--- config.mk ---
export PLATFORM = ihp-sg13g2
export DESIGN_NAME = dense_streaming
export DESIGN_NICKNAME = d
export VERILOG_FILES = /design/src/rtl/dense_streaming.sv
export SDC_FILE = /design/constraint.sdc
export NUM_CORES = 2
export LEC_CHECK = 0
export ABC_AREA = 1
export BUFFER_PORTS_ARGS = -buffer_cell sg13g2_buf_2
export CELL_PAD_IN_SITES_DETAIL_PLACEMENT = 1
export CELL_PAD_IN_SITES_GLOBAL_PLACEMENT = 1
export CORE_UTILIZATION = 44
export CTS_BUF_LIST = sg13g2_buf_16
export CTS_CLUSTER_DIAMETER = 120
export DETAILED_ROUTE_END_ITERATION = 10
export GPL_TIMING_DRIVEN = 0
export PLACE_DENSITY = 0.87
export SETUP_SLACK_MARGIN = 0.05
export SLEW_MARGIN = 20
export SYNTH_ARGS = -nofsm -noshare
export SYNTH_HDL_FRONTEND = slang
export SYNTH_SLANG_ARGS = --single-unit
--- constraint.sdc ---
create_clock -name clk -period 4.3 [get_ports clk]
set_input_delay 0.43 -clock clk [delete_from_list [all_inputs] [get_ports clk]]
set_output_delay 0.43 -clock clk [all_outputs]
set_load 0.005 [all_outputs]
--- src/rtl/dense_streaming.sv ---
// dense_streaming: streaming fully-connected layer with requantised outputs.
//
// Activations arrive one per accepted cycle with their flat index. Each index
// drives a combinational weight-row read; the row returns one cycle later and
// is multiplied against the registered activation for all NOUT neurons in
// parallel. After the last index the sums are biased, arithmetically shifted,
// saturated to DATA_W and held on out_vec. out_valid pulses three cycles after
// the cycle carrying the last input.
//
// Ports:
//   clk, rst_n          clock, asynchronous active-low reset
//   in_valid/in_data/in_index   activation stream
//   w_rd_en/w_addr      weight-row read request (combinational copy of input)
//   w_data              weight row, one cycle after w_rd_en
//   bias                per-neuron bias, static during a frame
//   out_valid/out_vec   result pulse and held requantised logits
//   out_class           argmax of out_vec (zero unless DENSE_ARGMAX_EN)
//   busy, err           not-idle flag, sticky per-frame protocol error
//
// Optional feature: define DENSE_ARGMAX_EN to build the argmax comparator.
module dense_streaming #(
  parameter int IN_LEN = 1568,
  parameter int NOUT   = 10,
  parameter int DATA_W = 8,
  parameter int ACC_W  = 32,
  parameter int SHIFT  = 8
) (
  input  logic                          clk,
  input  logic                          rst_n,
  input  logic                          in_valid,
  input  logic signed [DATA_W-1:0]      in_data,
  input  logic [$clog2(IN_LEN)-1:0]     in_index,
  output logic                          w_rd_en,
  output logic [$clog2(IN_LEN)-1:0]     w_addr,
  input  logic signed [DATA_W-1:0]      w_data [NOUT],
  input  logic signed [ACC_W-1:0]       bias   [NOUT],
  output logic                          out_valid,
  output logic signed [DATA_W-1:0]      out_vec [NOUT],
  output logic [$clog2(NOUT)-1:0]       out_class,
  output logic                          busy,
  output logic                          err
);

  localparam int IW = $clog2(IN_LEN);
  localparam logic [IW-1:0] LAST_IDX = IW'(IN_LEN - 1);
  localparam logic signed [ACC_W-1:0] SAT_MAX = ACC_W'((64'sd1 <<< (DATA_W - 1)) - 64'sd1);
  localparam logic signed [ACC_W-1:0] SAT_MIN = ~SAT_MAX;

  typedef enum logic [1:0] {S_IDLE, S_ACCUM, S_FINISH, S_OUTPUT} state_t;

  state_t                     state_q, state_d;
  logic                       in_v_q, in_v_d;
  logic signed [DATA_W-1:0]   in_data_q, in_data_d;
  logic [IW-1:0]              exp_q, exp_d;
  logic                       err_q, err_d;
  logic                       out_valid_q, out_valid_d;
  logic signed [ACC_W-1:0]    acc_q [NOUT];
  logic signed [ACC_W-1:0]    acc_d [NOUT];
  logic signed [DATA_W-1:0]   out_vec_q [NOUT];
  logic signed [DATA_W-1:0]   out_vec_d [NOUT];

  logic signed [2*DATA_W-1:0] prod    [NOUT];
  logic signed [ACC_W-1:0]    mac     [NOUT];
  logic signed [ACC_W-1:0]    sum     [NOUT];
  logic signed [ACC_W-1:0]    shifted [NOUT];
  logic signed [DATA_W-1:0]   sat_v   [NOUT];

  // Stage-2 MAC plus requantisation. In FINISH the last product is still in
  // flight, so requantisation works from the post-MAC value rather than acc_q.
  always_comb begin
    for (int unsigned n = 0; n < NOUT; n++) begin
      prod[n]    = in_data_q * w_data[n];
      mac[n]     = in_v_q ? acc_q[n] + ACC_W'(prod[n]) : acc_q[n];
      sum[n]     = mac[n] + bias[n];
      shifted[n] = sum[n] >>> SHIFT;
      if (shifted[n] > SAT_MAX)      sat_v[n] = SAT_MAX[DATA_W-1:0];
      else if (shifted[n] < SAT_MIN) sat_v[n] = SAT_MIN[DATA_W-1:0];
      else                           sat_v[n] = shifted[n][DATA_W-1:0];
    end
  end

  always_comb begin
    state_d     = state_q;
    in_v_d      = 1'b0;
    in_data_d   = in_data_q;
    exp_d       = exp_q;
    err_d       = err_q;
    out_valid_d = 1'b0;
    acc_d       = mac;
    out_vec_d   = out_vec_q;
    unique case (state_q)
      S_IDLE: begin
        if (in_valid) begin
          if (in_index == '0) begin
            for (int unsigned n = 0; n < NOUT; n++) acc_d[n] = '0;
            err_d     = 1'b0;
            exp_d     = IW'(1);
            in_v_d    = 1'b1;
            in_data_d = in_data;
            state_d   = S_ACCUM;
          end else begin
            err_d = 1'b1;
          end
        end
      end
      S_ACCUM: begin
        if (in_valid) begin
          in_v_d    = 1'b1;
          in_data_d = in_data;
          exp_d     = exp_q + IW'(1);
          if (in_index != exp_q) err_d = 1'b1;
          if (in_index == LAST_IDX) state_d = S_FINISH;
        end
      end
      S_FINISH: begin
        out_vec_d = sat_v;
        if (in_valid) err_d = 1'b1;
        state_d = S_OUTPUT;
      end
      S_OUTPUT: begin
        if (in_valid) err_d = 1'b1;
        out_valid_d = 1'b1;
        state_d     = S_IDLE;
      end
      default: state_d = S_IDLE;
    endcase
  end

  always_ff @(posedge clk or negedge rst_n) begin
    if (!rst_n) begin
      state_q     <= S_IDLE;
      in_v_q      <= 1'b0;
      in_data_q   <= '0;
      exp_q       <= '0;
      err_q       <= 1'b0;
      out_valid_q <= 1'b0;
      for (int unsigned n = 0; n < NOUT; n++) begin
        acc_q[n]     <= '0;
        out_vec_q[n] <= '0;
      end
    end else begin
      state_q     <= state_d;
      in_v_q      <= in_v_d;
      in_data_q   <= in_data_d;
      exp_q       <= exp_d;
      err_q       <= err_d;
      out_valid_q <= out_valid_d;
      acc_q       <= acc_d;
      out_vec_q   <= out_vec_d;
    end
  end

`ifdef DENSE_ARGMAX_EN
  localparam int CW = $clog2(NOUT);
  logic [CW-1:0]            class_q, class_d, best_idx;
  logic signed [DATA_W-1:0] best_val;

  // Strict greater-than keeps the lowest index on ties.
  always_comb begin
    best_idx = '0;
    best_val = sat_v[0];
    for (int unsigned n = 1; n < NOUT; n++) begin
      if (sat_v[n] > best_val) begin
        best_idx = CW'(n);
        best_val = sat_v[n];
      end
    end
    class_d = (state_q == S_FINISH) ? best_idx : class_q;
  end

  always_ff @(posedge clk or negedge rst_n) begin
    if (!rst_n) class_q <= '0;
    else        class_q <= class_d;
  end

  assign out_class = class_q;
`else
  assign out_class = '0;
`endif

  assign w_rd_en   = in_valid;
  assign w_addr    = in_index;
  assign busy      = (state_q != S_IDLE);
  assign err       = err_q;
  assign out_valid = out_valid_q;
  assign out_vec   = out_vec_q;

endmodule

==> key figures <==
Status
  • Outcome: finished with violations
  • Failing checks: fanout limit, setup timing

Floorplan
  • Die area: 0.406 mm²
  • Core box area: 0.359 mm²
  • TAP cells: 0
  • Die Height: 637 µm
  • Std cell rows: 158
  • Die W: 637 µm
  • Ports: 521
  • Initial Utilization: 44.4%

Detailed routing
  • DRC: 0
  • First-pass DRT Iterations: 6
  • Via count: 106000
  • Post-detailed-route count of antenna-violating nets: 0
  • Routed wire length: 588 mm
  • DRT iter0 DRCs: 9716
  • Via density: 6.34
  • Avg WL per Cell: 35.2 µm

Synthesis
  • Synth Area per Inst: 10.7 µm²
  • Cell Area, Synth: 0.159 mm²
  • Mapped Cells: 14900
  • Most instantiated library cell after synthesis: nand2_1
  • Sequential fraction of the synthesis area: 13.0%
  • Synth top area share: 16.3%
  • Largest cells by area after synthesis: xnor2_1 16%, dfrbpq_1 13%, nand2_1 12%, nor2_1 8.4%, xor2_1 7.9%
  • Largest area contributor in the netlist: xnor2_1
  • Yosys warnings: 1
  • Synth cell types: 41
  • Most instantiated cells after synthesis: 2558 x nand2_1, 1841 x nor2_1, 1794 x xnor2_1
  • Predominant post-synthesis flop cell: dfrbpq_1
  • Synthesized flop and latch total: 424

Critical path
  • Crit Path Max Fanout: 8
  • Arrival time at the worst endpoint: 6.72 ns
  • Top Family by Delay on Critical Path: buffers and inverters
  • CP max stage delay: 0.21 ns
  • Worst EP required: 4.52 ns
  • Highest-delay cell along the critical path: dfrbpq_2
  • Crit path kind: flop to flop
  • Startpoint class of the critical path: flop
  • Worst Setup End Kind: flop
  • Buffers and inverters on the worst path: 40
  • Crit path top cell by count: buf_1

GRT
  • Largest net degree at the start of global routing: 17
  • Initial antenna violation count: 26
  • Grt ovf: 0
  • First-pass GRT wire length: 770 mm
  • Tot GR Track Use: 16.8%
  • Vias in the first global route: 94000

Run
  • Max-cap check violation count: 0

Hold path
  • Hold crit path type: input pin to flop

STA
  • Relative slew margins: 68.2%
  • Final Setup Violations: 229
  • Post-route setup slack: -2.20 ns
  • Fin. max-slew vios: 0
  • RSZ-0062 raised after global routing: yes
  • Minimum clock period: 6.50 ns
  • Fin. Hold Viols: 0
  • Max-fanout violation count: 1
  • Slew @ Worst Pin: 0.798 ns
  • Hold WS: 0.278 ns
  • Period utilization: 151%
  • Setup_tns: -253.64 ns
  • Setup Skew: 0.0235 ns
  • FMAX: 154 MHz

Place
  • Gpl congestion: 0.518
  • Port buffer count: 435
  • DPL Wire Length: 453 mm
  • Inst Count DP: 15800

Clock tree
  • Clk sinks: 424
  • Root Buffer Master: buf_16
  • TritonCTS clock tree: built
  • Reg clk slew, reported paths: 0.03 ns
  • Num CTS Buffers: 79
  • Skew-Pair Late Insertion Delay: 0.39 ns
  • CTS max path bufs: 3
  • CTS H-tree lvls: 4

Final layout
  • Layout cell share with drive strength beyond 1: 15.7%
  • Nets: 17100
  • Area grow syn2layout: 15.5%
  • Final Non-Filler Cells: 16700
cell type report:
class                   count  area [µm²]
fillers                 28600      175000
diodes                      7        38.1
clock buffers              86        3900
repair buffers           1682       17200
multi-input cells       12100      121000
plain buffers             645       11200
tie cells                   4        29.0
inverters                1785       10000
flip-flops and latches    424       20800
clock inverters            19         161
worst register-to-register path, delay by kind of cell, from the launching register on:
| family | cells | stage delay [ns] |
|---|---|---|
| buf+inv | 40 | 3.20 |
| compound gates | 2 | 0.20 |
| flops | 1 | 0.21 |
| simple gates | 16 | 1.45 |
| xor+xnor | 8 | 1.27 |
per-layer routing:
| metal | track usage, % | vias up | wire length [µm] |
|---|---|---|---|
| Metal1 | - | 49900 | - |
| Metal2 | 40.1 | 48900 | 275000 |
| Metal3 | 26.2 | 6780 | 240000 |
| Metal4 | 1.92 | 340 | 66700 |
| Metal5 | 0.150 | - | 6310 |
what timing repair did:
action / 4_1_cts / 5_1_grt
setup buffers: 388 / 486
hold buffers: 0 / 0
endpoints found under the hold margin: 0 / 0
pin swaps: 251 / 504
endpoints found under the setup margin: 380 / 269
resized for setup: 653 / 321
state kept, by name (all words and copies together), names as in the netlist:
signal,cells
out_valid,1
in_data_q,8
in_v_q,1
out_vec,80
acc_q,320
err,1
exp_q,11
state_q,2
cells by family (layout without fill, tap and decap cells):
| kind of cell | Yosys count | count (layout) | synth area share [%] |
|---|---|---|---|
| AO/OA/AOI/OAI | 1974 | 1974 | 12.0 |
| XOR/XNOR | 2661 | 2661 | 24.2 |
| buffers and inverters | 2432 | 4217 | 12.3 |
| flip-flops | 424 | 424 | 13.0 |
| multiplexers | 2 | 2 | 0.0228 |
| other | 1 | 11 | 0.00455 |
| AND/OR/NAND/NOR | 7421 | 7421 | 38.4 |
placed cells by master, fill, tap and decap left out, types with 276 or more instances in the layout:
master and count:
buf_16 276, nor2_1 1754, inv_1 1677, nand2_1 2341, buf_1 1260, dfrbpq_1 416, nand2b_1 513, nor2b_1 424
o21ai_1 564, nand3_1 814, nand2_2 915, a21oi_1 1010, xor2_1 867, xnor2_1 1794, buf_2 638
through the flow:
stage	utilization, %	setup WS (ns)	cell area, µm²
after floorplan	-	-0.217	160000
after detailed placement	46.5	-13.98	167000
after CTS	49.8	-1.76	179000
final	51.2	-2.20	184000
after global placement	45.7	-4.04	164000
after global routing	51.2	-2.62	184000
final timing paths:
check	startpoint	endpoint	slack [ns]	depth (start not counted)
worst max-delay path	in_data_q[5]$_DFFE_PN0P_	acc_q[314]$_DFF_PN0_	-2.20	66
worst min-delay path	in_valid	err$_DFFE_PN0P_	0.28	3
worst max register to register	in_data_q[5]$_DFFE_PN0P_	acc_q[314]$_DFF_PN0_	-2.20	66
worst min register to register	err$_DFFE_PN0P_	err$_DFFE_PN0P_	0.28	2
max in group asynchronous	rst_n	acc_q[32]$_DFF_PN0_	1.80	7
min in group asynchronous	rst_n	out_vec[57]$_DFFE_PN0P_	1.01	3
Power is not shown: default switching activity piles up to over one toggle a cycle in this logic, so the estimate is an artifact.
